<file path="src/rtl/mips_ctrl_pkg.sv">
// Shared encodings for the multi-cycle MIPS control unit: opcode/funct values,
// controller state encoding and PC source select values.
package mips_ctrl_pkg;

    localparam logic [5:0] OP_RTYPE = 6'h00;
    localparam logic [5:0] OP_J     = 6'h02;
    localparam logic [5:0] OP_JAL   = 6'h03;
    localparam logic [5:0] OP_BEQ   = 6'h04;
    localparam logic [5:0] OP_BNE   = 6'h05;
    localparam logic [5:0] OP_LW    = 6'h23;
    localparam logic [5:0] OP_SB    = 6'h28;
    localparam logic [5:0] OP_SH    = 6'h29;
    localparam logic [5:0] OP_SW    = 6'h2B;

    localparam logic [5:0] FN_JR    = 6'h08;

    // PC source select driven onto the datapath mux
    localparam logic [1:0] PCSRC_PC4 = 2'd0;
    localparam logic [1:0] PCSRC_BR  = 2'd1;
    localparam logic [1:0] PCSRC_JMP = 2'd2;
    localparam logic [1:0] PCSRC_REG = 2'd3;

    typedef enum logic [3:0] {
        ST_IDLE   = 4'd0,
        ST_FETCH  = 4'd1,
        ST_DECODE = 4'd2,
        ST_EXEC   = 4'd3,
        ST_MEM_RD = 4'd4,
        ST_MEM_WR = 4'd5,
        ST_WB     = 4'd6,
        ST_BRANCH = 4'd7,
        ST_JUMP   = 4'd8,
        ST_ERROR  = 4'd9
    } state_t;

endpackage

</file>
<file path="src/rtl/mem_wait_timer.sv">
// Counts consecutive cycles a memory request waits without mem_ready and
// flags a timeout on the cycle the count would reach 2**WAIT_W-1.
module mem_wait_timer #(
    parameter int WAIT_W = 4
) (
    input  logic clk,
    input  logic reset,
    input  logic clr_i,      // no request pending, or request completing
    input  logic en_i,       // request pending and not ready this cycle
    output logic timeout_o
);

    // Last count value before the limit; one more unanswered cycle is a timeout.
    localparam logic [WAIT_W-1:0] LAST = WAIT_W'((2 ** WAIT_W) - 2);

    logic [WAIT_W-1:0] cnt_q;
    logic [WAIT_W-1:0] cnt_d;

    // Next count: clear has priority over increment.
    always_comb begin
        cnt_d = cnt_q;
        if (clr_i) begin
            cnt_d = '0;
        end else if (en_i) begin
            cnt_d = cnt_q + WAIT_W'(1);
        end
    end

    // Wait-count register.
    always_ff @(posedge clk or posedge reset) begin
        if (reset) begin
            cnt_q <= '0;
        end else begin
            cnt_q <= cnt_d;
        end
    end

    assign timeout_o = en_i && (cnt_q == LAST);

endmodule

</file>
<file path="src/rtl/multicycle_control_unit.sv">
// Multi-cycle MIPS control FSM: sequences each instruction through fetch,
// decode, execute, memory and write-back, drives the datapath enables, counts
// retired instructions and latches a sticky error on a memory timeout.
module multicycle_control_unit
    import mips_ctrl_pkg::*;
#(
    parameter int OPCODE_W = 6,
    parameter int FUNCT_W  = 6,
    parameter int WAIT_W   = 4,
    parameter int CNT_W    = 32,
    parameter logic [OPCODE_W-1:0] OP_LUI = OPCODE_W'(15)
) (
    input  logic                clk,
    input  logic                reset,
    input  logic                run,
    input  logic [OPCODE_W-1:0] opcode,
    input  logic [FUNCT_W-1:0]  funct,
    input  logic                mem_ready,
    output logic                mem_req,
    output logic                RegRead,
    output logic                RegWrite,
    output logic                MemRead,
    output logic                MemWrite,
    output logic                RegDst,
    output logic                Branch,
    output logic                MemToReg,
    output logic                IRWrite,
    output logic                PCWrite,
    output logic [1:0]          PCSrc,
    output logic                err,
    output logic [CNT_W-1:0]    retired,
    output state_t              dbg_state_o
);

    state_t             state_q;
    state_t             state_d;
    logic [CNT_W-1:0]   retired_q;
    logic [CNT_W-1:0]   retired_d;
    logic               retire;
    logic               timeout;
    logic               wait_clr;
    logic               wait_en;

    function automatic logic op_is(input logic [OPCODE_W-1:0] op, input logic [5:0] code);
        return op == OPCODE_W'(code);
    endfunction

    logic is_rtype;
    logic is_jr;
    logic is_branch;
    logic is_jtype;
    logic is_lw;
    logic is_store;

    assign is_rtype  = op_is(opcode, OP_RTYPE);
    assign is_jr     = is_rtype && (funct == FUNCT_W'(FN_JR));
    assign is_branch = op_is(opcode, OP_BEQ) || op_is(opcode, OP_BNE);
    assign is_jtype  = op_is(opcode, OP_J) || op_is(opcode, OP_JAL);
    assign is_lw     = op_is(opcode, OP_LW);
    assign is_store  = op_is(opcode, OP_SB) || op_is(opcode, OP_SH) || op_is(opcode, OP_SW);

    // The counter only runs while a request is outstanding and unanswered.
    assign wait_clr = !mem_req || mem_ready;
    assign wait_en  = mem_req && !mem_ready;

    mem_wait_timer #(
        .WAIT_W (WAIT_W)
    ) u_wait (
        .clk       (clk),
        .reset     (reset),
        .clr_i     (wait_clr),
        .en_i      (wait_en),
        .timeout_o (timeout)
    );

    // Next-state and datapath enables, decoded from state (plus mem_ready in memory states).
    always_comb begin
        state_d  = state_q;
        retire   = 1'b0;
        mem_req  = 1'b0;
        RegRead  = 1'b0;
        RegWrite = 1'b0;
        MemRead  = 1'b0;
        MemWrite = 1'b0;
        RegDst   = 1'b0;
        Branch   = 1'b0;
        MemToReg = 1'b0;
        IRWrite  = 1'b0;
        PCWrite  = 1'b0;
        PCSrc    = PCSRC_PC4;
        err      = 1'b0;
        case (state_q)
            ST_IDLE: begin
                if (run) state_d = ST_FETCH;
            end
            ST_FETCH: begin
                mem_req = 1'b1;
                MemRead = 1'b1;
                if (mem_ready) begin
                    IRWrite = 1'b1;
                    PCWrite = 1'b1;
                    PCSrc   = PCSRC_PC4;
                    state_d = ST_DECODE;
                end else if (timeout) begin
                    state_d = ST_ERROR;
                end
            end
            ST_DECODE: begin
                RegRead = (opcode != OP_LUI);
                if (is_jr || is_jtype)  state_d = ST_JUMP;
                else if (is_branch)     state_d = ST_BRANCH;
                else                    state_d = ST_EXEC;
            end
            ST_EXEC: begin
                if (is_lw)          state_d = ST_MEM_RD;
                else if (is_store)  state_d = ST_MEM_WR;
                else                state_d = ST_WB;
            end
            ST_MEM_RD: begin
                mem_req = 1'b1;
                MemRead = 1'b1;
                if (mem_ready)     state_d = ST_WB;
                else if (timeout)  state_d = ST_ERROR;
            end
            ST_MEM_WR: begin
                mem_req  = 1'b1;
                MemWrite = 1'b1;
                RegRead  = 1'b1;
                if (mem_ready)     retire  = 1'b1;
                else if (timeout)  state_d = ST_ERROR;
            end
            ST_WB: begin
                RegWrite = 1'b1;
                RegDst   = is_rtype;
                MemToReg = is_lw;
                retire   = 1'b1;
            end
            ST_BRANCH: begin
                Branch = 1'b1;
                PCSrc  = PCSRC_BR;
                retire = 1'b1;
            end
            ST_JUMP: begin
                PCWrite  = 1'b1;
                PCSrc    = is_jr ? PCSRC_REG : PCSRC_JMP;
                RegWrite = op_is(opcode, OP_JAL);
                retire   = 1'b1;
            end
            ST_ERROR: begin
                err = 1'b1;
            end
            default: begin
                state_d = ST_IDLE;
            end
        endcase
        // Instruction boundary: run decides whether to keep fetching.
        if (retire) state_d = run ? ST_FETCH : ST_IDLE;
    end

    // Retired-instruction count, wrapping modulo 2**CNT_W.
    always_comb begin
        retired_d = retired_q;
        if (retire) retired_d = retired_q + CNT_W'(1);
    end

    // State and counter registers.
    always_ff @(posedge clk or posedge reset) begin
        if (reset) begin
            state_q   <= ST_IDLE;
            retired_q <= '0;
        end else begin
            state_q   <= state_d;
            retired_q <= retired_d;
        end
    end

    assign retired     = retired_q;
    assign dbg_state_o = state_q;

endmodule

</file>
<file path="config.mk">
export PLATFORM = ihp-sg13g2
export DESIGN_NAME = multicycle_control_unit
export DESIGN_NICKNAME = d
export VERILOG_FILES = /design/src/rtl/mips_ctrl_pkg.sv /design/src/rtl/mem_wait_timer.sv /design/src/rtl/multicycle_control_unit.sv
export SDC_FILE = /design/constraint.sdc
export NUM_CORES = 1
export LEC_CHECK = 0
export ABC_AREA = 0
export BUFFER_PORTS_ARGS = -buffer_cell sg13g2_buf_2
export CORE_MARGIN = 20
export CORE_UTILIZATION = 40
export CTS_BUF_LIST = sg13g2_buf_16
export CTS_CLUSTER_SIZE = 7
export DETAILED_ROUTE_END_ITERATION = 12
export GPL_TIMING_DRIVEN = 0
export PLACE_DENSITY_LB_ADDON = 0.08
export SLEW_MARGIN = 20
export SYNTH_ARGS = -nofsm -noshare
export SYNTH_HDL_FRONTEND = slang
export SYNTH_SLANG_ARGS = --single-unit
export TNS_END_PERCENT = 100
</file>
<file path="constraint.sdc">
create_clock -name clk -period 2.3 [get_ports clk]
set_input_delay 0.115 -clock clk [delete_from_list [all_inputs] [get_ports clk]]
set_output_delay 0.115 -clock clk [all_outputs]
set_load 0.02 [all_outputs]
</file>
==> results of run 1 <==
-- worst max-delay path by stage --
stage	startpoint	endpoint
after global routing	dbg_state_o[2]	retired[26]
after CTS	dbg_state_o[2]	retired[26]
after detailed placement	dbg_state_o[2]	retired[25]
after floorplan	dbg_state_o[2]	retired[22]
final	dbg_state_o[2]	retired[26]
after global placement	dbg_state_o[2]	retired[26]
-- cells in the final DEF (no fill, tap or decap), types with 3 or more instances in the layout --
master,instances
o21ai_1,7
inv_1,12
nand3_1,19
buf_1,15
dfrbpq_1,40
xnor2_1,29
a221oi_1,4
nand2b_1,4
xor2_1,7
and3_1,5
nor2_1,11
nand2_1,14
nor4_1,5
or2_1,3
buf_16,9
a21o_1,4
nand4_1,14
buf_2,64
nor3_1,5
-- routing by layer --
layer   wire length [µm]  share of wire [%]  GRT usage (%)  up-vias
Metal3              3150                 44           8.75        6
Metal4                10               0.14              0        0
Metal5                 0                  0              0        -
Metal2              3970                 56           13.9      707
Metal1                 -                  -              -      921
-- critical path, delay by kind of cell, from the launching register on --
| kind | cells | cell delay, ns |
|---|---|---|
| AOI/OAI and AO/OA | 1 | 0.08 |
| buffers and inverters | 6 | 0.87 |
| and+or+nand+nor | 3 | 0.46 |
| xor gates and xnor gates | 1 | 0.11 |
| DFF | 1 | 0.23 |
-- stage by stage --
| step | instances | cell area [µm²] | hold WS (ns) | util (%) | setup WS (ns) |
|---|---|---|---|---|---|
| floorplan | 205 | 3750 | 0.227 | - | 0.866 |
| global placement | 269 | 4330 | 0.270 | 49.5 | 0.688 |
| detailed placement | 282 | 4430 | 0.278 | 50.6 | 0.417 |
| CTS | 291 | 4830 | 0.150 | 55.2 | 0.396 |
| global route | 291 | 4830 | 0.163 | 55.2 | 0.291 |
| finish | 291 | 4830 | 0.158 | 55.2 | 0.440 |
-- cell families (layout without fill, tap and decap cells) --
logic type | Yosys count | after routing | synth area share (%)
mux | 1 | 1 | 0.484
compound gates | 18 | 18 | 5.37
simple gates | 92 | 92 | 23.8
xor+xnor | 36 | 36 | 13.9
buf+inv | 18 | 104 | 4.16
flops | 40 | 40 | 52.3
-- flip-flops by register name (all words and copies together) (netlist names) --
signal / count
retired: 32
dbg_state_o: 4
u_wait.cnt_q: 4
-- power groups by stage --
stage                     Sequential [mW]  Combinational [mW]  Clock [mW]
after floorplan                     0.945              0.0131           0
after global placement              0.945              0.0279           0
after detailed placement            0.944              0.0315           0
after CTS                           0.937              0.0315       0.794
after global routing                0.937              0.0349       0.819
final                               0.938              0.0310       0.782
-- final cells by class --
class	instances	area (µm²)	area share (%)
repair buffers	77	675	14.0
clock buffers	9	408	8.45
plain buffers	6	90.7	1.88
multi-input cells	147	1630	33.8
inverters	12	65.3	1.35
flip-flops and latches	40	1960	40.5
==> reports/results.txt, run 1 <==
Die ar. = 18700 µm²
Fin. Hold Viols = 0
Cells along the critical path = buf_8, buf_1, nor2b_2, a22oi_1, buf_4, nor4_2, buf_1, buf_8, buf_1, nand3_1, xnor2_1
Hold_buf cts = 0
Die W = 137 µm
Relative slew slack = 84.2%
Top FF cell, synth = dfrbpq_1
P_int = 1.52 mW
Cts repair resizes = 0
Top cells by count, synth = dfrbpq_1 (40), xnor2_1 (29), nand3_1 (19)
Flop-to-flop setup slack = 0.44 ns
Max FO, Critical Path = 8
Syn_nets = 221
Critical path class = flip-flop to flip-flop
N_taps = 0
Post-DRT Antenna Nets = 0
Worst R2R Start = dbg_state_o[2]
Sequential area share after synthesis = 52.3%
Postcts setup bufs = 0
Yosys top cell by area = dfrbpq_1
Initial Utilization = 42.8%
# clock sinks = 40
Routability congestion estimate = 0.540
Hold path depth = 3
Antenna cells = 0
Leak pwr = 277 nW
Vias in the first global route = 1823
Post-synthesis instance area = 3750 µm²
Clock power share = 44.7%
Logic pwr share = 1.8%
Max-fanout violation count = 0
CP peak stage delay = 0.23 ns
Min-delay worst type = primary input to flip-flop
I/O Buffers = 64
CTS Buf Count = 9
CTS tree = built
Critical Path End Type = flip-flop
CTS max path bufs = 2
Reg clk slew, reported paths = 0.02 ns
Min-Delay Endpoint = dbg_state_o[0]
Largest net degree at the start of global routing = 9
Unrepaired setup endpoints after global routing = false
Final TNS setup = 0 ns
Mean Syn Cell Area = 18.3 µm²
Run status = finished clean
Reg2Reg Depth = 11
Net Sw Frac = 13.4%
Fill cell count = 484
Slowest-stage cell, CP = dfrbpq_1
Req. time, crit path = 2.34 ns
1st-iter DRT viols = 62
Drt pass-1 iters = 4
Crit path top cell by count = buf_1
Final net count = 309
Total Power = 1.75 mW
Setup violations, final = 0
# IOs = 65
Fmax = 538 MHz
Grt ovf = 0
P_sw = 234 µW
Vias per cell = 5.62
Detailed-route wire length per cell = 24.5 µm
Largest cells by area after synthesis = dfrbpq_1 (52%), xnor2_1 (11%), nand3_1 (4.6%)
Die H = 137 µm
Core area = 8750 µm²
Clk Tree Root Cell = buf_16
Initial antenna violation count = 0
Hold Crit Start = run
Min Tclk post-route = 1.86 ns
Pwr dens = 362 nW/µm²
Most common cell in the netlist = dfrbpq_1
Skew final = 0.00257 ns
Hpwl dp = 5760 µm
Post-synthesis cell type count = 30
Share of the synthesized area in the top cell type = 52.3%
H-tree lvl count = 3
Tot GR Track Use = 5.51%
Final Cycle Share = 80.9%
Row Count = 24
DR vias = 1634
Area grow syn2layout = 28.9%
Post-Synthesis Cells = 205
Worst-Skew Late Latency = 0.16 ns
First-pass GRT wire length = 11700 µm
Worst-Margin Slew = 0.396 ns
Post-Route WL = 7130 µm
Worst VDD drop = 3.04 mV
Final Max Slew Viols = 0
Share of cells above drive strength 1 = 27.8%
Max-cap violations = 0
# DRC = 0
WP data arrival = 1.90 ns
FF-to-FF End = retired[26]
Seq cells post-synth = 40
Reg power frac = 53.6%
Crit path launch type = flip-flop
YS warnings = 1
Note: power is estimated with default switching activity, not from simulation.
==> run 2, diff against run 1 <==
==> constraint.sdc (replaced) <==
create_clock -name clk -period 1.7 [get_ports clk]
set_input_delay 0.085 -clock clk [delete_from_list [all_inputs] [get_ports clk]]
set_output_delay 0.085 -clock clk [all_outputs]
set_load 0.02 [all_outputs]
==> run 2 against run 1 <==
Compared with the run above: maximum frequency rose by 18%; core utilization rose by 0.23 points; final cell count rose by 0.34%; critical path depth did not move; worst setup slack got worse by 0.32 ns; sequential cell count did not move; clock power rose by 36%; sequential share of layout area fell by 0.17 points; first-iteration DRC count rose by 1.6%; highest routed layer unchanged.
==> reports/results.txt, run 2 (synthesis gave the netlist of run 1 again) <==
Run status = finished clean
P_int = 2.05 mW
Die ar. = 18700 µm²
Reg clk slew, reported paths = 0.02 ns
# DRC = 0
Max reg flops = 32
DP Area = 4430 µm²
Pwr dens = 488 nW/µm²
Skew final = 0.00289 ns
Final Cycle Share = 92.7%
CP peak stage delay = 0.22 ns
Cell area after layout = 4850 µm²
Critical path buffers and inverters = 6
Worst-Skew Late Latency = 0.16 ns
Drt pass-1 iters = 4
Worst R2R Start = dbg_state_o[2]
Reg power frac = 53.6%
Area grow syn2layout = 29.4%
# clock sinks = 40
Initial antenna violation count = 0
Critical Path End Type = flip-flop
Fin worst setup slack = 0.124 ns
Final net count = 310
Min Tclk post-route = 1.58 ns
Flop-to-flop setup slack = 0.12 ns
N_taps = 0
Max FO, Critical Path = 8
Row Count = 24
Clk Tree Root Cell = buf_16
Logic pwr share = 1.8%
Post-DRT Antenna Nets = 0
Max-cap violations = 0
Tot GR Track Use = 5.54%
DR vias = 1638
Net Sw Frac = 13.3%
Clock power share = 44.6%
Post-Route WL = 7170 µm
Vias per cell = 5.61
Vias in the first global route = 1829
Relative slew slack = 84.6%
# IOs = 65
Leading cell type in the layout, fill and taps excluded = buf_2
Critical path class = flip-flop to flip-flop
Die W = 137 µm
Antenna cells = 0
Crit. path cell count = 11
Worst VDD drop = 4.10 mV
Slowest-stage cell, CP = dfrbpq_1
Pre-CTS WS = -0.183 ns
Largest net degree at the start of global routing = 9
Total Power = 2.37 mW
Fmax = 634 MHz
WP data arrival = 1.61 ns
Setup violations, final = 0
Fin. Hold Viols = 0
Max-fanout violation count = 0
Routability congestion estimate = 0.540
Unrepaired setup endpoints after global routing = false
Hold_buf cts = 0
P_sw = 315 µW
Initial Utilization = 42.8%
End of the critical path = retired[26]
Hpwl dp = 5760 µm
Crit path launch type = flip-flop
Share of cells above drive strength 1 = 29.1%
Reg2Reg Depth = 11
Hold path depth = 3
Commonest cells after routing, fill and taps aside = buf_2 (67), dfrbpq_1 (40), xnor2_1 (29), nand3_1 (19)
CTS tree = built
1st-iter DRT viols = 63
Final Max Slew Viols = 0
Worst-Margin Slew = 0.386 ns
FF-to-FF End = retired[26]
I/O Buffers = 64
CTS max path bufs = 2
Cells along the critical path = buf_8, buf_2, nor2b_2, a22oi_1, buf_4, nor4_2, buf_4, buf_8, buf_2, nand3_1, xnor2_1
Req. time, crit path = 1.74 ns
Core area = 8750 µm²
Die H = 137 µm
Leak pwr = 276 nW
Top delay family on crit path = buffers and inverters
H-tree lvl count = 3
Grt ovf = 0
Detailed-route wire length per cell = 24.6 µm
CTS Buf Count = 9
Min-delay worst type = primary input to flip-flop
First-pass GRT wire length = 11800 µm
Crit path launch = dbg_state_o[2]
-- run 2: final cells by class --
cell class,instances,area (µm²)
repair buffers,78,695
clock buffers,9,408
inverters,12,65.3
fillers,484,3900
plain buffers,6,90.7
multi-input cells,147,1630
flip-flops and latches,40,1960
-- run 2: worst min-delay path by stage --
stage,from,to,slack [ns]
4_1_cts,run,dbg_state_o[0],0.12
3_5_place_dp,retired[31],retired[31],0.28
3_3_place_gp,retired[31],retired[31],0.27
2_1_floorplan,run,dbg_state_o[0],0.20
5_1_grt,run,dbg_state_o[0],0.13
6_report,run,dbg_state_o[0],0.13
-- run 2: worst register-to-register path: stages, from the launching register on --
cell,delay [ns]
dfrbpq_1,0.22
buf_8,0.10
buf_2,0.11
nor2b_2,0.15
a22oi_1,0.08
buf_4,0.11
nor4_2,0.13
buf_4,0.15
buf_8,0.07
buf_2,0.11
nand3_1,0.10
xnor2_1,0.11
-- run 2: per-layer routing --
metal / up-vias / GRT usage (%) / routed length (µm)
Metal4: 0 / 0 / 10
Metal3: 5 / 8.75 / 3150
Metal5: - / 0 / 0
Metal2: 713 / 14.1 / 4010
Metal1: 920 / - / -
-- run 2: power by group through the flow --
stage               Combinational, mW  Clock [mW]  Sequential (mW)
finish                         0.0420        1.06             1.27
global route                   0.0472        1.11             1.27
CTS                            0.0426        1.07             1.27
detailed placement             0.0425           0             1.28
global placement               0.0378           0             1.28
floorplan                      0.0177           0             1.28
-- run 2: repair_timing --
item                                    4_1_cts  5_1_grt
endpoints found under the setup margin        9        8
setup buffers                                 1        0
gates resized for setup                       5        0
pin swaps                                     0        1
gates cloned                                  0        0
-- run 2: stage by stage --
stage | cells | setup TNS, ns | hold slack [ns] | util, %
after floorplan | 205 | 0 | 0.197 | -
after global placement | 269 | 0 | 0.270 | 49.5
after detailed placement | 282 | -1.21 | 0.278 | 50.6
after CTS | 292 | 0 | 0.120 | 55.5
after global routing | 292 | 0 | 0.133 | 55.5
final | 292 | 0 | 0.125 | 55.5
==> run 3, diff against run 2 <==
--- a/config.mk
+++ b/config.mk
@@ -14,6 +14,7 @@
 export DETAILED_ROUTE_END_ITERATION = 12
 export GPL_TIMING_DRIVEN = 0
 export PLACE_DENSITY_LB_ADDON = 0.08
+export SETUP_SLACK_MARGIN = 0.2
 export SLEW_MARGIN = 20
 export SYNTH_ARGS = -nofsm -noshare
 export SYNTH_HDL_FRONTEND = slang
==> run 3 against run 2 <==
Compared with the run above: worst hold slack improved by 0.0022 ns; largest power group unchanged; first-iteration DRC count increased by 9.5%; register-to-register slack improved by 0.16 ns; largest cell class unchanged; critical path depth unchanged; sequential share of layout area fell by 0.73 points; core utilization up 1.1 points; global-route usage about the same; critical path type unchanged; final cell count up 1.7%; sequential power about the same; combinational power barely moved; final area increased by 1.9%; clock power hardly changed.
==> reports/results.txt, run 3 (synthesis gave the netlist of run 1 again) <==
Run status = finished clean
Metal4 WL = 14 µm
Worst VDD drop = 4.14 mV
Fin worst setup slack = 0.285 ns
Leading cell type in the layout, fill and taps excluded = buf_2
Die H = 137 µm
Hpwl dp = 5760 µm
Clock power share = 44.7%
WP data arrival = 1.45 ns
Reg power frac = 53.5%
First-pass GRT wire length = 11800 µm
Max FO, Critical Path = 8
Critical path class = flip-flop to flip-flop
Placed insts = 282
# DRC = 0
Post-Route WL = 7350 µm
Relative slew slack = 88.5%
CTS max path bufs = 2
Min Tclk post-route = 1.42 ns
P_int = 2.05 mW
Routability congestion estimate = 0.540
Fmax = 706 MHz
Net Sw Frac = 13.4%
Die W = 137 µm
# IOs = 65
Fill cell count = 481
Wire length on Metal2 = 4170 µm
Final Cycle Share = 83.3%
Drt pass-1 iters = 4
Row Count = 24
Share of cells above drive strength 1 = 29.6%
Worst-Margin Slew = 0.288 ns
Cells along the critical path = buf_8, buf_8, nor2b_2, a22oi_1, buf_4, nor4_2, buf_4, buf_8, buf_8, nand3_1, xnor2_1
Detailed-route wire length per cell = 24.7 µm
Vias in the first global route = 1838
Min-delay worst type = primary input to flip-flop
Area grow syn2layout = 31.9%
Max-cap violations = 0
Max reg flops = 32
H-tree lvl count = 3
Pwr dens = 479 nW/µm²
Vias per cell = 5.57
CP peak stage delay = 0.20 ns
Cell area after layout = 4950 µm²
N_taps = 0
Tot GR Track Use = 5.59%
Wire length on Metal3 = 3170 µm
Logic pwr share = 1.8%
Fin. Hold Viols = 0
1st-iter DRT viols = 69
# clock sinks = 40
Crit path launch type = flip-flop
Non-Filler Instances = 297
Final Max Slew Viols = 0
DP Area = 4430 µm²
CTS tree = built
Antenna cells = 0
Reg clk slew, reported paths = 0.02 ns
Commonest cells after routing, fill and taps aside = buf_2 (65), dfrbpq_1 (39), xnor2_1 (29), nand3_1 (19), buf_1 (16)
Top delay family on crit path = buffers and inverters
P_sw = 318 µW
Initial antenna violation count = 0
DR vias = 1653
Core area = 8750 µm²
CTS Buf Count = 9
Setup violations, final = 0
Leak pwr = 272 nW
Clk Tree Root Cell = buf_16
Unrepaired setup endpoints after global routing = true
Max-fanout violation count = 0
Worst-Skew Late Latency = 0.16 ns
Slowest-stage cell, CP = dfrbpq_2
Critical Path End Type = flip-flop
Grt ovf = 0
Req. time, crit path = 1.74 ns
Total Power = 2.37 mW
Initial Utilization = 42.8%
Critical path buffers and inverters = 6
Skew final = 0.00292 ns
Die ar. = 18700 µm²
Final net count = 315
Crit path top cell by count = buf_8
Hold_buf cts = 0
Largest net degree at the start of global routing = 9
I/O Buffers = 64
Post-DRT Antenna Nets = 0
Pre-CTS WS = -0.183 ns
Final TNS setup = 0 ns
[run 3: changes by cell type in the layout (fill, tap and decap cells not counted), sizes merged]
cell	previous run	this run
buf	93	98
[run 3: path summary, 6_finish.rpt]
| kind | start | endpoint | slack (ns) | cells past startpoint |
|---|---|---|---|---|
| min in group asynchronous | reset | u_wait.cnt_q[0] | 0.40 | 3 |
| max in group asynchronous | reset | dbg_state_o[1] | 1.00 | 4 |
| worst max register to register | dbg_state_o[2] | retired[26] | 0.28 | 11 |
| worst min register to register | retired[31] | retired[31] | 0.28 | 1 |
| worst min-delay path | run | dbg_state_o[0] | 0.13 | 3 |
| worst max-delay path | dbg_state_o[2] | retired[26] | 0.28 | 11 |
[run 3: metrics by stage]
stage	hold slack [ns]	utilization, %
finish	0.127	56.5
global placement	0.270	49.5
floorplan	0.197	-
global route	0.133	56.5
CTS	0.120	55.6
detailed placement	0.278	50.6
[run 3: power by group through the flow]
stage / sequential, mW / clock (mW) / combinational (mW)
6_report: 1.27 / 1.06 / 0.0420
2_1_floorplan: 1.28 / 0 / 0.0177
3_5_place_dp: 1.28 / 0 / 0.0425
4_1_cts: 1.27 / 1.07 / 0.0426
3_3_place_gp: 1.28 / 0 / 0.0378
5_1_grt: 1.27 / 1.11 / 0.0473
[run 3: routing by layer]
| layer | GRT usage (%) | share of wire [%] |
|---|---|---|
| Metal4 | 0 | 0.19 |
| Metal2 | 14.3 | 57 |
| Metal5 | 0 | 0 |
| Metal3 | 8.78 | 43 |
[run 3: cell type report]
type,count,area [µm²],share of cell area (%)
Sequential cell,40,1960,39.6
Multi-Input combinational cell,147,1650,33.3
Timing Repair Buffer,83,777,15.7
Clock buffer,9,408,8.25
Buffer,6,90.7,1.83
Inverter,12,65.3,1.32
[run 3: worst reg2reg max path, stage delays in order, from the launching register on]
cell,delay (ns)
dfrbpq_2,0.20
buf_8,0.08
buf_8,0.07
nor2b_2,0.11
a22oi_1,0.07
buf_4,0.10
nor4_2,0.16
buf_4,0.15
buf_8,0.07
buf_8,0.07
nand3_1,0.08
xnor2_1,0.12
[run 3: what timing repair did]
item                       CTS  global route
setup buffers                3             3
resized for setup            6             8
setup endpoints to repair   19            15
pin swaps                    1             4
gates cloned                 0             0
